### src/rtl/prog_sync_fifo.sv
// Single-clock FIFO with programmable almost-full/almost-empty thresholds, occupancy count,
// sticky overflow/underflow flags and a registered or first-word-fall-through read port.
module prog_sync_fifo #(
  parameter int WIDTH    = 8,
  parameter int DEPTH    = 16,
  parameter int AF_LEVEL = DEPTH - 2,
  parameter int AE_LEVEL = 2,
  parameter int FWFT     = 0
) (
  input  logic                     clk,
  input  logic                     rst,
  input  logic                     w_en,
  input  logic [WIDTH-1:0]         data_in,
  input  logic                     r_en,
  output logic [WIDTH-1:0]         data_out,
  output logic                     full,
  output logic                     empty,
  output logic                     almost_full,
  output logic                     almost_empty,
  output logic [$clog2(DEPTH):0]   count,
  output logic                     overflow,
  output logic                     underflow,
  input  logic                     err_clr
);

  localparam int AW = $clog2(DEPTH);
  localparam int CW = AW + 1;
  localparam logic [CW-1:0] DEPTH_C = CW'(DEPTH);
  localparam logic [CW-1:0] AF_C    = CW'(AF_LEVEL);
  localparam logic [CW-1:0] AE_C    = CW'(AE_LEVEL);

  if (WIDTH < 1 || DEPTH < 4 || (DEPTH & (DEPTH - 1)) != 0 ||
      AE_LEVEL < 1 || AE_LEVEL >= AF_LEVEL || AF_LEVEL > DEPTH) begin : g_bad_params
    $fatal(1, "prog_sync_fifo: illegal parameter combination");
  end

  logic [WIDTH-1:0] mem [DEPTH];
  logic [AW-1:0]    wr_ptr, rd_ptr;
  logic [CW-1:0]    count_q;
  logic             wr_acc, rd_acc;

  // Flags decode only the registered count, so w_en/r_en never reach them combinationally.
  assign full         = (count_q == DEPTH_C);
  assign empty        = (count_q == '0);
  assign almost_full  = (count_q >= AF_C);
  assign almost_empty = (count_q <= AE_C);
  assign count        = count_q;

  assign wr_acc = w_en && !full;
  assign rd_acc = r_en && !empty;

  always_ff @(posedge clk) begin
    if (wr_acc) mem[wr_ptr] <= data_in;
  end

  always_ff @(posedge clk or posedge rst) begin
    if (rst) begin
      wr_ptr  <= '0;
      rd_ptr  <= '0;
      count_q <= '0;
    end else begin
      if (wr_acc) wr_ptr <= wr_ptr + AW'(1);
      if (rd_acc) rd_ptr <= rd_ptr + AW'(1);
      if (wr_acc && !rd_acc)      count_q <= count_q + CW'(1);
      else if (rd_acc && !wr_acc) count_q <= count_q - CW'(1);
    end
  end

  // Set beats a coincident clear.
  always_ff @(posedge clk or posedge rst) begin
    if (rst) begin
      overflow  <= 1'b0;
      underflow <= 1'b0;
    end else begin
      if (w_en && full)  overflow <= 1'b1;
      else if (err_clr)  overflow <= 1'b0;
      if (r_en && empty) underflow <= 1'b1;
      else if (err_clr)  underflow <= 1'b0;
    end
  end

  if (FWFT != 0) begin : g_fwft
    assign data_out = mem[rd_ptr];
  end else begin : g_reg
    logic [WIDTH-1:0] dout_q;
    always_ff @(posedge clk or posedge rst) begin
      if (rst)         dout_q <= '0;
      else if (rd_acc) dout_q <= mem[rd_ptr];
    end
    assign data_out = dout_q;
  end

endmodule

### config.mk
export PLATFORM = asap7
export DESIGN_NAME = prog_sync_fifo
export DESIGN_NICKNAME = d
export VERILOG_FILES = /design/src/rtl/prog_sync_fifo.sv
export SDC_FILE = /design/constraint.sdc
export NUM_CORES = 1
export LEC_CHECK = 0
export ABC_CLOCK_PERIOD_IN_PS = 560
export BUFFER_PORTS_ARGS = -buffer_cell BUFx4_ASAP7_75t_R
export CAP_MARGIN = 20
export CORE_ASPECT_RATIO = 1.75
export CORE_MARGIN = 0.5
export CORE_UTILIZATION = 40
export CORNER = TC
export DETAILED_ROUTE_END_ITERATION = 8
export PLACE_DENSITY = 0.68
export SYNTH_ARGS = -nofsm -noshare
export SYNTH_HDL_FRONTEND = slang
export SYNTH_SLANG_ARGS = --single-unit
### constraint.sdc
# times in ps, capacitances in fF
create_clock -name clk -period 560 [get_ports clk]
set_input_delay 56 -clock clk [delete_from_list [all_inputs] [get_ports clk]]
set_output_delay 56 -clock clk [all_outputs]
set_load 2 [all_outputs]
### asap7_excerpts/config.mk
# Excerpt of asap7/config.mk
# The design's config.mk overrides what is set with ?=.
export DONT_USE_CELLS          = *x1p*_ASAP7* *xp*_ASAP7*
export DONT_USE_CELLS          += SDF* ICG*
export MIN_ROUTING_LAYER       ?= M2
export MIN_CLK_ROUTING_LAYER   ?= M4
export MAX_ROUTING_LAYER       ?= M7
### asap7_excerpts/tech.lef
# Excerpt of asap7/lef/asap7_tech_1x_201209.lef
LAYER M1
  TYPE ROUTING ;
  DIRECTION VERTICAL ;
  PITCH 0.036 ;
  WIDTH 0.018 ;
END M1
LAYER M2
  TYPE ROUTING ;
  DIRECTION HORIZONTAL ;
  WIDTH 0.018 ;
  PITCH 0.045 0.036 ;
END M2
LAYER M3
  TYPE ROUTING ;
  DIRECTION VERTICAL ;
  PITCH 0.036 ;
  WIDTH 0.018 ;
END M3
LAYER M4
  TYPE ROUTING ;
  DIRECTION HORIZONTAL ;
  PITCH 0.048 ;
  WIDTH 0.024 ;
END M4
LAYER M5
  TYPE ROUTING ;
  DIRECTION VERTICAL ;
  PITCH 0.048 ;
  WIDTH 0.024 ;
END M5
LAYER M6
  TYPE ROUTING ;
  DIRECTION HORIZONTAL ;
  PITCH 0.064 ;
  WIDTH 0.032 ;
END M6
LAYER M7
  TYPE ROUTING ;
  DIRECTION VERTICAL ;
  PITCH 0.064 ;
  WIDTH 0.032 ;
  TYPE ROUTING ;
  DIRECTION VERTICAL ;
END M7
# Excerpt of asap7/lef/asap7sc7p5t_28_R_1x_220121a.lef
SITE asap7sc7p5t
  CLASS CORE ;
  SIZE 0.054 BY 0.270 ;
END asap7sc7p5t
### asap7_excerpts/setRC.tcl
# Excerpt of asap7/setRC.tcl
# kohm/um and fF/um, for estimates until the routed wires are extracted.
set_layer_rc -layer M2 -resistance 4.62311E-02 -capacitance 1.84542E-01
set_layer_rc -layer M3 -resistance 3.63251E-02 -capacitance 1.53955E-01
set_layer_rc -layer M4 -resistance 2.03083E-02 -capacitance 1.89434E-01
set_layer_rc -layer M5 -resistance 1.93005E-02 -capacitance 1.71593E-01
set_layer_rc -layer M6 -resistance 1.18619E-02 -capacitance 1.76146E-01
set_layer_rc -layer M7 -resistance 1.25311E-02 -capacitance 1.47030E-01
set_wire_rc -signal -resistance 3.23151E-02 -capacitance 1.73323E-01
set_wire_rc -clock -resistance 5.13971E-02 -capacitance 1.44549E-01
### asap7_excerpts/cells.lib
/* An excerpt, not the whole library; the values are those that the flow read. It holds, for a
   selection of cell families, the type with the most instances after synthesis (run 1). It also
   covers part of the worst setup path after layout (run 1). Delay tables are given for some arcs of
   that path, cut to the rows and columns near its slews and loads. Where several tables fit an
   arc's edges, the slowest sets its delay; tables that set no delay on this path are left out.
   Further tables are examples, with their first few index points only. All files have the units and
   conditions of the first. Other cells, attributes and tables are omitted. */
/* asap7/lib/NLDM/asap7sc7p5t_AO_RVT_TT_nldm_211120.lib.gz */
library (asap7sc7p5t_AO_RVT_TT_nldm_211120) {
  delay_model : table_lookup;
  capacitive_load_unit (1,ff);
  leakage_power_unit : "1pW";
  time_unit : "1ps";
  voltage_unit : "1V";
  nom_temperature : 25;
  nom_voltage : 0.7;
  operating_conditions (PVT_0P7V_25C) {
    process : 1;
    temperature : 25;
    voltage : 0.7;
  }
  lu_table_template (delay_template_7x7_x1) {
    variable_1 : input_net_transition;
    variable_2 : total_output_net_capacitance;
  }
  cell (AO21x1_ASAP7_75t_R) {
    area : 0.08748;
    leakage_power () {
      value : 121.333;
    }
    pin (Y) {
      direction : output;
      function : "(A1 * A2) + (B)";
      max_capacitance : 46.08;
    }
    pin (A1) {
      direction : input;
      capacitance : 0.556025;
    }
    pin (A2) {
      direction : input;
      capacitance : 0.57002;
    }
    pin (B) {
      direction : input;
      capacitance : 0.570737;
    }
  }
  cell (AOI21x1_ASAP7_75t_R) {
    area : 0.11664;
    pin (Y) {
      direction : output;
      function : "(!A1 * !B) + (!A2 * !B)";
      max_capacitance : 23.04;
      timing () {
        related_pin : "A2";
        timing_sense : negative_unate;
        timing_type : combinational;
        cell_fall (delay_template_7x7_x1) {
          index_1 ("20, 40, 80, 160");
          index_2 ("1.44, 2.88");
          values ( \
            "13.3614, 17.7008", \
            "16.7794, 21.8327", \
            "21.5903, 27.9274", \
            "27.8031, 36.315" \
          );
        }
      }
    }
    pin (A1) {
      direction : input;
      capacitance : 1.11252;
    }
    pin (A2) {
      direction : input;
      capacitance : 0.963289;
    }
    pin (B) {
      direction : input;
      capacitance : 1.13437;
    }
  }
}
/* asap7/lib/NLDM/asap7sc7p5t_INVBUF_RVT_TT_nldm_220122.lib.gz */
library (asap7sc7p5t_INVBUF_RVT_TT_nldm_211120) {
  cell (INVx1_ASAP7_75t_R) {
    area : 0.04374;
    leakage_power () {
      value : 51.1588;
    }
    pin (Y) {
      direction : output;
      function : "!A";
      max_capacitance : 46.08;
    }
    pin (A) {
      direction : input;
      capacitance : 0.619928;
    }
  }
}
/* asap7/lib/NLDM/asap7sc7p5t_OA_RVT_TT_nldm_211120.lib.gz */
library (asap7sc7p5t_OA_RVT_TT_nldm_211120) {
  lu_table_template (delay_template_7x7_x1) {
    variable_1 : input_net_transition;
    variable_2 : total_output_net_capacitance;
  }
  cell (OA211x2_ASAP7_75t_R) {
    area : 0.11664;
    pin (Y) {
      direction : output;
      function : "(A1 * B * C) + (A2 * B * C)";
      max_capacitance : 92.16;
      timing () {
        related_pin : "B";
        timing_sense : positive_unate;
        timing_type : combinational;
        when : "(A1 * A2 * C)";
        cell_fall (delay_template_7x7_x1) {
          index_1 ("5, 10, 20");
          index_2 ("1.44, 2.88");
          values ( \
            "35.09, 39.0991", \
            "36.8354, 40.8781", \
            "40.1358, 44.159" \
          );
        }
      }
    }
    pin (A1) {
      direction : input;
      capacitance : 0.488092;
    }
    pin (A2) {
      direction : input;
      capacitance : 0.516908;
    }
    pin (B) {
      direction : input;
      capacitance : 0.393812;
    }
    pin (C) {
      direction : input;
      capacitance : 0.404454;
    }
  }
}
/* asap7/lib/NLDM/asap7sc7p5t_SEQ_RVT_TT_nldm_220123.lib */
library (asap7sc7p5t_SEQ_RVT_TT_nldm_220123) {
  lu_table_template (delay_template_7x7) {
    variable_1 : input_net_transition;
    variable_2 : total_output_net_capacitance;
  }
  power_lut_template (passive_power_template_7x1) {
    variable_1 : input_transition_time;
  }
  cell (DFFASRHQNx1_ASAP7_75t_R) {
    area : 0.37908;
    pin (QN) {
      direction : output;
      function : "IQN";
      max_capacitance : 46.08;
      timing () {
        related_pin : "CLK";
        timing_sense : non_unate;
        timing_type : rising_edge;
        cell_rise (delay_template_7x7) {
          index_1 ("10, 20");
          index_2 ("2.88, 5.76, 11.52, 23.04");
          values ( \
            "66.7304, 80.8384, 105.117, 151.12", \
            "70.0939, 84.197, 108.496, 154.343" \
          );
        }
      }
    }
    pin (CLK) {
      direction : input;
      capacitance : 0.462899;
    }
    pin (D) {
      direction : input;
      capacitance : 0.561679;
    }
    pin (RESETN) {
      direction : input;
      capacitance : 0.73979;
    }
    pin (SETN) {
      direction : input;
      capacitance : 1.07945;
    }
    ff (IQN,IQNN) {
      clear : "!SETN";
      clocked_on : "CLK";
      next_state : "!D";
      preset : "!RESETN";
    }
  }
  cell (DFFHQNx1_ASAP7_75t_R) {
    area : 0.2916;
    leakage_power () {
      value : 229.737;
    }
    pin (QN) {
      direction : output;
      function : "IQN";
      max_capacitance : 46.08;
    }
    pin (CLK) {
      direction : input;
      capacitance : 0.474736;
      internal_power () {
        when : "(!D * !QN)";
        fall_power (passive_power_template_7x1) {
          index_1 ("5, 10");
          values ( \
            "0.573837, 0.570405" \
          );
        }
      }
    }
    pin (D) {
      direction : input;
      capacitance : 0.558822;
    }
    ff (IQN,IQNN) {
      clocked_on : "CLK";
      next_state : "!D";
    }
  }
}
/* asap7/lib/NLDM/asap7sc7p5t_SIMPLE_RVT_TT_nldm_211120.lib.gz */
library (asap7sc7p5t_SIMPLE_RVT_TT_nldm_211120) {
  lu_table_template (delay_template_7x7_x1) {
    variable_1 : input_net_transition;
    variable_2 : total_output_net_capacitance;
  }
  cell (AND3x1_ASAP7_75t_R) {
    area : 0.08748;
    leakage_power () {
      value : 100.76;
    }
    pin (Y) {
      direction : output;
      function : "(A * B * C)";
      max_capacitance : 46.08;
    }
    pin (A) {
      direction : input;
      capacitance : 0.589755;
    }
    pin (B) {
      direction : input;
      capacitance : 0.553015;
    }
    pin (C) {
      direction : input;
      capacitance : 0.55229;
    }
  }
  cell (AND4x2_ASAP7_75t_R) {
    area : 0.11664;
    pin (Y) {
      direction : output;
      function : "(A * B * C * D)";
      max_capacitance : 92.16;
      timing () {
        related_pin : "B";
        timing_sense : positive_unate;
        timing_type : combinational;
        cell_rise (delay_template_7x7_x1) {
          index_1 ("40, 80, 160");
          index_2 ("5.76, 11.52");
          values ( \
            "54.6744, 67.7017", \
            "62.5484, 75.7512", \
            "74.0394, 87.3898" \
          );
        }
      }
    }
    pin (A) {
      direction : input;
      capacitance : 0.594102;
    }
    pin (B) {
      direction : input;
      capacitance : 0.551155;
    }
    pin (C) {
      direction : input;
      capacitance : 0.548683;
    }
    pin (D) {
      direction : input;
      capacitance : 0.565816;
    }
  }
  cell (FAx1_ASAP7_75t_R) {
    area : 0.20412;
    pin (CON) {
      direction : output;
      function : "(!A * !B) + (!A * !CI) + (!B * !CI)";
      max_capacitance : 46.08;
      timing () {
        related_pin : "CI";
        timing_sense : negative_unate;
        timing_type : combinational;
        when : "(A * !B)";
        cell_fall (delay_template_7x7_x1) {
          index_1 ("40, 80");
          index_2 ("0.72, 1.44, 2.88, 5.76");
          values ( \
            "24.4416, 29.6789, 38.1638, 54.9147", \
            "31.9266, 38.7484, 50.0536, 68.5818" \
          );
        }
      }
    }
    pin (SN) {
      direction : output;
      function : "(A * B * !CI) + (A * !B * CI) + (!A * B * CI) + (!A * !B * !CI)";
      max_capacitance : 46.08;
    }
    pin (A) {
      direction : input;
      capacitance : 1.82696;
    }
    pin (B) {
      direction : input;
      capacitance : 1.99671;
    }
    pin (CI) {
      direction : input;
      capacitance : 1.49446;
    }
  }
  cell (OR4x1_ASAP7_75t_R) {
    area : 0.10206;
    pin (Y) {
      direction : output;
      function : "(A) + (B) + (C) + (D)";
      max_capacitance : 46.08;
      timing () {
        related_pin : "B";
        timing_sense : positive_unate;
        timing_type : combinational;
        cell_fall (delay_template_7x7_x1) {
          index_1 ("10, 20, 40");
          index_2 ("0.72, 1.44");
          values ( \
            "35.3552, 39.434", \
            "37.5363, 41.6042", \
            "42.1769, 46.2311" \
          );
        }
      }
    }
    pin (A) {
      direction : input;
      capacitance : 0.596175;
    }
    pin (B) {
      direction : input;
      capacitance : 0.551855;
    }
    pin (C) {
      direction : input;
      capacitance : 0.547777;
    }
    pin (D) {
      direction : input;
      capacitance : 0.567232;
    }
  }
  cell (XNOR2x2_ASAP7_75t_R) {
    area : 0.16038;
    pin (Y) {
      direction : output;
      function : "(A * B) + (!A * !B)";
      max_capacitance : 92.16;
      timing () {
        related_pin : "B";
        timing_sense : negative_unate;
        timing_type : combinational;
        when : "!A";
        cell_rise (delay_template_7x7_x1) {
          index_1 ("5, 10, 20, 40");
          index_2 ("1.44, 2.88, 5.76");
          values ( \
            "28.2009, 31.5034, 37.5101", \
            "29.7374, 33.0178, 39.0257", \
            "32.7222, 36.0274, 42.0367", \
            "37.669, 40.9712, 46.978" \
          );
        }
      }
    }
    pin (A) {
      direction : input;
      capacitance : 0.972655;
    }
    pin (B) {
      direction : input;
      capacitance : 0.940348;
    }
  }
}
* Yosys cells after proc, flatten, opt, wreduce, memory -nomap -nowiden
Memories as Yosys holds them, arrays and structs flattened. A register that Yosys moved wholly into a read port is not among the register bits.
Index checks and enable logic that the tools add are counted.
** Storage, ports and cells
- Logic and storage cells :: 34
- Flip-flop bits (word level) :: 15
- Bits in writable memories :: 128
- Output and inout bits :: 19
- Memories kept :: 1
- Input bits :: 13
** Memory list
- mem :: depth 16, bits a word 8, rd ports 1, clocked after memory_dff 1, write ports 1, line 37 : logic [WIDTH-1:0] mem [DEPTH];
** Cells by class
- $add $sub $neg :: 4
- Mux-type cells :: 7
- Order comparisons :: 2
- Reduce and logical (&&, ||, !) cells :: 14
- Equal/unequal tests :: 1
** Operator list (number)
- $mux 5 :: 2
- $add 4x1->4 const B :: 2
- $logic_and 1x1->1 :: 6
- $reduce_bool 2->1 :: 3
- $add 5x1->5 const B :: 1
- $eq 5x5->1 const B :: 1
- $ge 5x4->1 const B :: 1
- $le 5x2->1 const B :: 1
- $logic_not 5->1 :: 1
- $mux 1 :: 5
- $sub 5x1->5 const B :: 1
- $logic_not 1->1 :: 4

* Longest topological paths before layout
Gate-level depths: netlist (run 1).
- Depth in word-level cells :: 7
- Mapped depth :: 13
- Mapped depth without buffers :: 10

* Worst setup path after synthesis (run 1)
Ideal clock, no wire load.
- Path kind :: register to register
- From :: register count_q[1] (netlist: count[1])
- To :: register count_q[3] (netlist: count[3])
- Setup time :: 18.8 ps
- Buffers on the path :: 2
- Required time :: 541.2 ps
- Clock period less this slack :: 492.1 ps
- Stages on the path, launching flop included :: 13
- Arrival time :: 473.2 ps
- Path slack :: 67.9 ps
- Cell sequence :: DFFASRHQNx1 > AND4x2 > BUFx2 > AOI21x1 > BUFx2 > OAI21x1 > INVx1 > FAx1 > FAx1 > AND2x2 > OA211x2 > OR4x1 > XNOR2x2
** On the way
- Longest elaborated chain between the ends :: 6
- Elaborated cells on any way between the ends :: 15
- Those cells by class :: 2 x add/sub; 1 x eq/ne; 2 x mux; 10 x reduce/logical
** Ends and longest elaborated chain
- from (decl) :: line 39 : logic [CW-1:0] count_q;
- from (signal assigned) :: line 64 : if (wr_acc && !rd_acc) count_q <= count_q + CW'(1);
- from (signal assigned) :: line 65 : else if (rd_acc && !wr_acc) count_q <= count_q - CW'(1);
- parallel branches: the longest is 6 deep, another holds $sub 5x1->5
Parallel ways; which one is timed is not known. The select of a mux whose other input is x is not followed.
A chain may end at the register's enable or synchronous reset.

* Worst setup path after layout (run 1)
Ends and elaborated chain as after synthesis.

* Cells and area after synthesis (run 1), for the excerpt's cell types
** Instances and area
- AO21x1 :: number 191, total area 16.709 µm²
- INVx1 :: number 157, total area 6.867 µm²
- DFFHQNx1 :: number 128, total area 37.325 µm²
- AND3x1 :: number 82, total area 7.173 µm²
- DFFASRHQNx1 :: number 23, total area 8.719 µm²
- XNOR2x2 :: number 7, total area 1.123 µm²
- OA211x2 :: number 7, total area 0.816 µm²
- AOI21x1 :: number 3, total area 0.350 µm²
- OR4x1 :: number 3, total area 0.306 µm²
- FAx1 :: number 2, total area 0.408 µm²
- AND4x2 :: number 1, total area 0.117 µm²
- other types (21) :: number 294, total area 30.895 µm²
- total :: number 898, total area 110.808 µm²

* Cell delays on the worst setup path of the routed design (run 1)
Extracted parasitics: loads include the wires, and delays are computed at the effective capacitance, not at the whole load.
** Launch
- Path kind :: register to register
- Clock arrival at the launching flip-flop :: 78.9 ps
** Arcs
- DFFASRHQNx1 :: timing arc CLK to QN, edges rise to rise, wire delay to the input 0.0 ps, slew at the input 12.4 ps, fanout 7, load 7.01 fF, cell delay 86.5 ps, output arrival 165.4 ps
- AND4x2 :: timing arc B to Y, edges rise to rise, wire delay to the input 0.8 ps, slew at the input 76.2 ps, fanout 14, load 11.22 fF, cell delay 73.8 ps, output arrival 240.1 ps
- AOI21x1 :: timing arc A2 to Y, edges rise to fall, wire delay to the input 0.8 ps, slew at the input 62.0 ps, fanout 2, load 1.95 fF, cell delay 21.4 ps, output arrival 262.3 ps
- OAI21x1 :: timing arc B to Y, edges fall to rise, wire delay to the input 0.1 ps, slew at the input 33.1 ps, fanout 2, load 2.71 fF, cell delay 19.0 ps, output arrival 281.4 ps
- INVx1 :: timing arc A to Y, edges rise to fall, wire delay to the input 0.1 ps, slew at the input 36.0 ps, fanout 1, load 1.65 fF, cell delay 17.8 ps, output arrival 299.3 ps
- FAx1 :: timing arc CI to CON, edges fall to rise, wire delay to the input 0.1 ps, slew at the input 20.0 ps, fanout 3, load 2.91 fF, cell delay 40.5 ps, output arrival 339.9 ps
- FAx1 :: timing arc CI to CON, edges rise to fall, wire delay to the input 0.3 ps, slew at the input 75.9 ps, fanout 3, load 2.38 fF, cell delay 45.0 ps, output arrival 385.1 ps
- AND2x2 :: timing arc B to Y, edges fall to fall, wire delay to the input 0.2 ps, slew at the input 54.3 ps, fanout 2, load 1.03 fF, cell delay 33.1 ps, output arrival 418.4 ps
- OA211x2 :: timing arc B to Y, edges fall to fall, wire delay to the input 0.0 ps, slew at the input 10.0 ps, fanout 1, load 0.82 fF, cell delay 35.1 ps, output arrival 453.5 ps
- OR4x1 :: timing arc B to Y, edges fall to fall, wire delay to the input 0.1 ps, slew at the input 14.2 ps, fanout 1, load 0.89 fF, cell delay 37.2 ps, output arrival 490.8 ps
- XNOR2x2 :: timing arc B to Y, edges fall to rise, wire delay to the input 0.1 ps, slew at the input 15.0 ps, fanout 1, load 0.74 fF, cell delay 29.6 ps, output arrival 520.5 ps
** End of the path
- Arrival time :: 520.6 ps
- Required time :: 618.3 ps
- Path slack :: 97.7 ps

==> results.md, run 1 <==
* Post-layout min period at 462 ps
* I/O pins at 32
* Area growth from synthesis to layout at 10.9%
* #FFs+latches synth at between 150 and 200
* Crit path max fanout at 14
* PD cells at ~16000 nW/µm²
* Slew Limit Fails at 0
* Post-synthesis sequential area ratio at 41.6%
* Synth Warn # at 1
* Peak supply drop at 4390 µV
* Max Cap Viol at 0
* Clock Path Buffers at 2
* Core area at 274 µm²
* Clk root buf: BUFx8
* Total CTS buffers at 17
* Post-DP HPWL at roughly 1.6 mm
* WP data arrival at 521 ps
* Largest net degree at the start of global routing at 68
* Crit-path most repeated cell: FAx1
* DRC at 0
* Actual slew at the worst max-slew pin at 231 ps
* Slowest cell on crit path: DFFASRHQNx1
* Setup TNS at 0 ps
* Outcome: complete, no violations
* CTS tree: built
* Multi-input logic area at around 52 µm²
* Nets at 920
* HP Class: input port to flip-flop
* Global route overflow at 0
* Synth Instances at 898
* H-tree levels at 4
* Gr usage total at between 9 and 10%
* Starting Density at 40.4%
* Reg area at 46.0 µm²
* Die Area at 313 µm²
* Die width at 13.6 µm
* Async SR Flop Fraction at 15.2%
* Worst setup path category: flip-flop to flip-flop
* Via Count at 7622
* Crit path launch type: flip-flop
* Clk sinks at 151
* Critical Path RT at 618 ps
* Leakage power at 96.9 nW
* Fill cell count at 1382
* Worst Setup End Kind: flip-flop
* Die Y-Extent at 23.0 µm
* I/O Buffers at 31
* RSZ-0062 raised after global routing: false
* Critical Path Source: count[1]
* FF-to-FF setup slack at 98 ps
* Share of layout cells above drive strength 1 at slightly below 20%
* Cell Area, Synth at 111 µm²
* Vias per cell at 7.06
* Final setup fails at 0
* Setup clock skew after layout at approximately 7 ps
* Number of core rows at 81
* Hold Crit Start: err_clr
* Distinct cells, synth at 32
* Max-slew headroom at 27.7%
* Final WL at 2.41 mm
* N_diodes at 0
* Crit share post-route at a little over 80%
* Worst Path Buf+Inv at 1
* Reg2reg start: count[1]
* Ys flop type: DFFHQNx1
* Iteration-0 DRC Markers at ~260
* Number of iterations in the first detailed-routing pass at 4
* Postcts setup bufs at 0
* Avg Cell Area, Syn at 0.123 µm²
* First-pass GRT wire length at 3.73 mm
* Crit path max-delay family: simple AND/OR/NAND/NOR gates
* Post-route ant nets at 0
* Final GP Congestion at 0.558
* Reg clk slew, reported paths at between 10 and 15 ps
* # resized after CTS at 0
* Critical path cell sequence: AND4x2 > AOI21x1 > OAI21x1 > INVx1 > FAx1 > FAx1 > AND2x2 > OA211x2 > OR4x1 > XNOR2x2
* Final-report hold violation count at 0
* Final Util at between 40 and 50%
* Peak Freq at 2160 MHz
* Largest stage delay on the critical path at 87 ps
* Cts-stage hold buffer count at 0
* Routed WL per cell at ~2.2 µm
* Vias in the first global route at 7122
* Worst-skew pair later-pin latency at 81 ps
sequential cells by signal, summed over array words and instances (netlist names):
register   count
mem          128
rd_ptr         4
data_out       8
wr_ptr         4
overflow       1
underflow      1
count          5
metrics by stage:
stage | setup WS [ps] | total power [mW] | cell area [µm²] | hold WS [ps] | std cells
2_1_floorplan | 67.9 | 1.39 | 112 | 64.3 | 920
3_3_place_gp | 108 | 1.48 | 115 | 65.7 | 1048
3_5_place_dp | 101 | 1.48 | 115 | 65.7 | 1048
4_1_cts | 96.7 | 1.92 | 123 | 8.62 | 1080
5_1_grt | 82.6 | 1.98 | 123 | 8.21 | 1080
6_report | 97.7 | 1.92 | 123 | 10.4 | 1080
worst paths after layout:
kind | to | depth (start not counted)
worst max-delay path | count[3] | 10
max in group asynchronous | data_out[2] | 2
worst min-delay path | overflow | 3
worst min register to register | mem[12][6] | 2
min in group asynchronous | rd_ptr[0] | 2
worst max register to register | count[3] | 10
synth_stat cells, types with 8 or more instances:
| cell | instances | area, µm² |
|---|---|---|
| AND2x2 | 73 | 6.39 |
| AND3x1 | 82 | 7.17 |
| AND4x1 | 51 | 5.21 |
| AO21x1 | 191 | 16.7 |
| AO222x2 | 8 | 1.40 |
| AOI221x1 | 28 | 5.72 |
| BUFx2 | 64 | 4.67 |
| DFFASRHQNx1 | 23 | 8.72 |
| DFFHQNx1 | 128 | 37.3 |
| INVx1 | 157 | 6.87 |
| NAND2x1 | 16 | 1.40 |
logic make-up (layout without fill, tap and decap cells):
logic type | after synthesis | after routing | share of synthesized area [%]
simple gates | 255 | 255 | 21.3
compound gates | 251 | 251 | 24.4
buf+inv | 231 | 229 | 11.3
flops | 151 | 151 | 41.6
xor+xnor | 7 | 7 | 1.01
fa+ha+maj | 2 | 2 | 0.368
other cells | 1 | 23 | 0.0395
worst reg2reg max path, delay by kind of cell (launching register included):
kind / cells / stage delay, ps
AOI/OAI and AO/OA: 3 / 76
adders and majority gates: 2 / 86
xor gates and xnor gates: 1 / 30
and+or+nand+nor: 3 / 145
DFF: 1 / 86
buffers and inverters: 1 / 18
final cells by class:
type | count | share of cell area [%]
tap | 162 | 3.84
inverter | 157 | 5.60
tie | 23 | 0.818
sequential | 151 | 37.5
clock buffer | 26 | 6.18
clock inverter | 6 | 0.403
multi-input combinational | 515 | 42.4
timing repair buffer | 40 | 3.26
per-layer routing:
metal	track usage (%)	vias up	routed length (µm)
M7	0	-	0
M6	0	0	0
M5	2.42	0	42
M4	2.23	40	171
M3	22.1	336	1340
M2	20.1	4211	858
M1	-	3035	-
power breakdown:
part	internal [mW]	switching, mW
Combinational	0.372	0.412
Sequential	0.591	0.103
Clock	0.293	0.145
layout by cell type, fill, tap and decap left out, types with 3 or more instances in the layout:
cell         Yosys  layout
AND2x2          73      73
AND3x1          82      82
AND4x1          51      51
AO21x1         191     191
AO222x2          8       8
AOI211x1         7       7
AOI21x1          3       3
AOI221x1        28      28
BUFx10           0       3
BUFx16f          0      16
BUFx24           0       3
BUFx3            6       8
BUFx4            0      31
DFFASRHQNx1     23      23
DFFHQNx1       128     128
INVx1          157     156
INVx3            0       3
NAND2x1         16      16
NOR2x1           7       7
OA211x2          7       7
OAI21x1          3       3
OR2x2            6       6
OR3x1            6       6
OR4x1            3       3
OR5x1            7       7
TIEHIx1          1      23
XNOR2x2          7       7
(Power assumes the default switching activity.)
==> inputs of run 2 (changes only) <==
Settings changed: ABC_CLOCK_PERIOD_IN_PS 560 to 390, PLACE_DENSITY 0.68 to 0.7.
Clock period 560 ps to 390 ps, I/O delays scaled along.
==> run 2 against run 1 <==
  * Cell count rose by 1.5%
  * Flip-flop and latch count did not move
  * Core utilization rose by 0.30 points
  * Sequential power is 41% higher
  * Count of clock-buffer cells in the layout rose by 2
  * Non-clock buffer count is 16 higher
  * Clock power increased by 31%
  * Die area unchanged
  * Hold slack worse by 1.8 ps
  * Combinational power rose by 49%
==> results.md, run 2 (synthesized netlist as in run 1, its figures left out) <==
* Clk network pwr share at a little over a fifth
* Final setup fails at 0
* Max-slew headroom at 34.1%
* Peak Freq at approximately 2600 MHz
* Critical path cell sequence: AND4x2 > AOI21x1 > OAI21x1 > INVx1 > FAx1 > FAx1 > AND2x2 > OA211x2 > OR4x1 > XNOR2x2
* Seq pwr share at 35.9%
* Number of core rows at 81
* Number of iterations in the first detailed-routing pass at 4
* Routed WL per cell at between 2 and 2.5 µm
* RR Endpoint: count[3]
* Nets at 936
* FF-to-FF setup slack at 12 ps
* Logic gate share of total power at 43.0%
* Length in cells of the worst reg-to-reg path at 10
* I/O pins at 32
* Global route overflow at 0
* Setup TNS at 0 ps
* Share of layout cells above drive strength 1 at 20.8%
* DRC at 0
* Area growth from synthesis to layout at 11.7%
* Final Util at 45.2%
* Clk sinks at about 150
* Worst-skew pair later-pin latency at 84 ps
* CP endpoint: count[3]
* CTS tree: built
* Crit path max fanout at 3
* Crit-path most repeated cell: FAx1
* Total CTS buffers at 17
* Leakage power at about 100 nW
* Crit share post-route at 97.0%
* HP Class: input port to flip-flop
* Slowest cell on crit path: DFFASRHQNx1
* Crit path launch type: flip-flop
* Most frequent cells in the layout: AO21x1 (191), INVx1 (156), DFFHQNx1 (128)
* Die width at 13.6 µm
* Total power at 2.72 mW
* Setup clock skew after layout at 13.6 ps
* Post-route ant nets at 0
* Actual slew at the worst max-slew pin at 211 ps
* I/O Buffers at 31
* Critical Path Source: count[1]
* N_diodes at 0
* Commonest non-fill, non-tap cell in the layout: AO21x1
* Final GP Congestion at 0.530
* WP data arrival at 439 ps
* Vias in the first global route at 6970
* Sw Ratio at a little over a third
* Worst Setup End Kind: flip-flop
* Clk root buf: BUFx8
* Peak supply drop at around 5200 µV
* Worst slack, placed at 2.68 ps
* First-pass GRT wire length at between 3 and 4 mm
* Iteration-0 DRC Markers at between 100 and 150
* Outcome: complete, no violations
* Final-report hold violation count at 0
* Die Y-Extent at 23.0 µm
* Final WL at 2.40 mm
* Number of flip-flops in the largest register at 128
* Starting Density at a little over 40%
* Vias per cell at roughly 7
* Critical Path RT at 451 ps
* Worst setup path category: flip-flop to flip-flop
* Post-DP HPWL at 1.59 mm
* Int Power at 1.78 mW
* PD cells at between 20000 and 25000 nW/µm²
* Fill cell count at 1374
* Slew Limit Fails at 0
* Reg2reg start: count[1]
* Clock Path Buffers at 2
* Post-layout min period at 378 ps
* # resized after CTS at 0
* Reg clk slew, reported paths at 12 ps
* Largest stage delay on the critical path at approximately 60 ps
* Setup WS post-layout at 11.8 ps
* Core area at 274 µm²
* Psw at ~0.94 mW
* Die Area at between 300 and 400 µm²
* Max Cap Viol at 0
* H-tree levels at 4
* Largest net degree at the start of global routing at 68
* Gr usage total at 9.66%
* Biggest register: mem
* Via Count at 7659
==> run 2: cell types whose count changed in the layout (fill, tap and decap cells not counted), sizes merged <==
cell / before / now
BUF: 66 / 84
INV: 163 / 161
==> run 2: through the flow <==
stage	area [µm²]	hold WS [ps]	cells
after floorplan	112	49.9	920
final	124	8.62	1096
after CTS	124	3.90	1094
after detailed placement	116	65.5	1059
after global routing	124	7.39	1096
after global placement	116	65.8	1059
==> run 2: worst min-delay path by stage <==
stage	from	end	depth (start not counted)
global placement	mem[10][3]	mem[10][3]	2
global route	err_clr	overflow	4
finish	err_clr	overflow	4
CTS	err_clr	overflow	4
floorplan	w_en	overflow	1
detailed placement	mem[10][1]	mem[10][1]	2
==> run 2: power by group through the flow <==
stage               Clock [mW]  Sequential (mW)  Combinational (mW)
floorplan                    0            0.960                1.03
global placement             0            0.987                1.16
detailed placement           0            0.988                1.16
CTS                      0.577            0.976                1.16
global route             0.592            0.989                1.22
finish                   0.575            0.976                1.17
==> run 2: what timing repair did <==
item                                   4_1_cts  5_1_grt
setup endpoints to repair                    0        1
hold buffers                                 3        0
endpoints found under the hold margin        2        0
setup buffers                                0        2
==> run 2: worst max-delay path: cells and delay by family (launching register included) <==
kind	cells	cell delay, ps
XOR/XNOR	1	29
buffers and inverters	1	14
adder cells (fa/ha/maj)	2	83
AND/OR/NAND/NOR	3	112
flip-flops	1	59
AO/OA/AOI/OAI	3	64
==> run 2: final cells by class <==
type / instances / area, µm² / area share (%)
multi-input cells: 515 / 52.2 / 42.2
flip-flops and latches: 151 / 46.0 / 37.2
clock buffers: 28 / 7.04 / 5.69
inverters: 157 / 6.88 / 5.56
repair buffers: 56 / 5.60 / 4.52
well taps: 162 / 4.72 / 3.82
tie cells: 23 / 1.01 / 0.813
clock inverters: 4 / 0.292 / 0.236
==> run 2: metal layers <==
| layer | wire length (µm) | global-route usage (%) |
|---|---|---|
| M2 | 879 | 20.6 |
| M7 | 0 | 0 |
| M6 | 0 | 0 |
| M3 | 1330 | 21.6 |
| M4 | 152 | 2.00 |
| M5 | 40 | 2.43 |
==> inputs of run 3 (changes only) <==
Settings changed: RECOVER_POWER set to 100.
==> run 3 against run 2 <==
  * Global-route usage unchanged
  * Routed wire length up 0.37%
  * Clock skew increased by 0.31 ps
  * Clock power barely moved
  * Core utilization is 0.19 points lower
==> results.md, run 3 (synthesized netlist as in run 1, its figures left out) <==
* Outcome: complete, no violations
* HP Class: input port to flip-flop
* Core area at around 270 µm²
* Iteration-0 DRC Markers at 117
* Finished Layout Cells at 1096
* CTS tree: built
* H-tree levels at 4
* Number of flip-flops in the largest register at roughly 130
* Slew Limit Fails at 0
* Final setup fails at 0
* Via Count at 7711
* Worst setup path category: flip-flop to flip-flop
* I/O pins at 32
* Total power at 2.71 mW
* Critical Path RT at 452 ps
* Multi-input logic area at 52.0 µm²
* Number of core rows at 81
* Commonest non-fill, non-tap cell in the layout: AO21x1
* Total CTS buffers at 17
* Crit path max fanout at 3
* Number of iterations in the first detailed-routing pass at 3
* RSZ-0062 raised after global routing: false
* Vias per cell at 7.04
* Post-DP HPWL at ~1.6 mm
* Leakage power at 96.9 nW
* Global route overflow at 0
* Final GP Congestion at 0.530
* Clk root buf: BUFx8
* Hold Crit Start: err_clr
* Setup clock skew after layout at ~14 ps
* Peak supply drop at around 5300 µV
* Die Y-Extent at 23.0 µm
* Fill cell count at 1379
* Final-report hold violation count at 0
* Most frequent cells in the layout: AO21x1 (191), INVx1 (156), DFFHQNx1 (128)
* First-pass GRT wire length at 3.73 mm
* Reg clk slew, reported paths at 12 ps
* Reg2reg start: count[0]
* Post-layout min period at between 300 and 400 ps
* Worst-skew pair later-pin latency at 84 ps
* Final WL at 2.41 mm
* Max-slew headroom at between 30% and 40%
* Die Area at 313 µm²
* DRC at 0
* Worst slack, placed at 2.68 ps
* Share of layout cells above drive strength 1 at 20.7%
* # placed instances at 1059
* Setup WS post-layout at 13.9 ps
* Routed WL per cell at 2.20 µm
* Vias in the first global route at 6970
* Final Instance Area at roughly 120 µm²
* Starting Density at between 40% and 50%
* Area growth from synthesis to layout at 11.2%
* Nets at 936
* N_diodes at 0
* Reg area at 46.0 µm²
* Worst Setup End Kind: flip-flop
* Clock Path Buffers at 2
* Post-route ant nets at 0
* Biggest register: mem
* Die width at 13.6 µm
* Actual slew at the worst max-slew pin at 212 ps
* PD cells at 22000 nW/µm²
* Largest net degree at the start of global routing at 68
* # resized after CTS at 0
* I/O Buffers at 31
* Crit path launch type: flip-flop
* Critical Path Source: count[0]
* Placed cell area at between 100 and 150 µm²
* Peak Freq at 2660 MHz
* WP data arrival at 438 ps
* Max Cap Viol at 0
* Gr usage total at under 10%
* Crit share post-route at 96.4%
* Clk sinks at 151
==> run 3: cell types whose count changed in the layout (fill, tap and decap cells not counted) <==
cell | previous run | this run
AND5x1 | 1 | 2
BUFx2 | 6 | 17
BUFx6f | 5 | 2
BUFx3 | 17 | 9
AND5x2 | 1 | 0
==> run 3: metal layers <==
metal | track usage, % | vias up | wire, µm
M7 | 0 | - | 0
M6 | 0 | 0 | 0
M5 | 2.43 | 0 | 40
M4 | 2.00 | 42 | 147
M3 | 21.6 | 341 | 1350
M2 | 20.6 | 4261 | 872
M1 | - | 3067 | -
==> run 3: report_power, final <==
group          switching (mW)  internal (mW)  leakage (nW)
sequential              0.128          0.849          33.3
clock                   0.198          0.376          11.1
combinational           0.616          0.544          52.4
total                   0.942           1.77          96.9
==> run 3: cell type report <==
class / instances / share of cell area (%)
Clock inverter: 4 / 0.237
Tap cell: 162 / 3.83
Multi-Input combinational cell: 515 / 42.2
Timing Repair Buffer: 56 / 4.27
Clock buffer: 28 / 5.71
Sequential cell: 151 / 37.4
Inverter: 157 / 5.58
Tie cell: 23 / 0.816
==> run 3: stage by stage <==
step,hold slack [ps],util [%],setup TNS [ps]
2_1_floorplan,49.9,-,-106
3_3_place_gp,65.8,42.3,0
3_5_place_dp,65.5,42.3,0
4_1_cts,3.90,45.1,0
5_1_grt,7.39,45.0,0
6_report,7.48,45.0,0
==> run 3: path summary, 6_finish.rpt <==
kind / end / slack, ps / depth (start not counted)
worst max-delay path: count[3] / 14 / 10
worst min-delay path: overflow / 7 / 4
worst max register to register: count[3] / 14 / 10
worst min register to register: mem[14][2] / 66 / 2
max in group asynchronous: data_out[1] / 324 / 2
min in group asynchronous: data_out[4] / 19 / 2
==> run 3: worst max-delay path, cell delays in order (launching register included) <==
cell	delay, ps
DFFASRHQNx1	58
AND4x2	43
AOI21x1	16
OAI21x1	13
INVx1	14
FAx1	39
FAx1	44
AND2x2	33
OA211x2	35
OR4x1	34
XNOR2x2	29
==> run 3: repair_timing <==
item / in CTS / in global routing
hold endpoints to repair: 2 / 0
endpoints found under the setup margin: 0 / 1
hold buffers: 3 / 0
setup buffers: 0 / 2
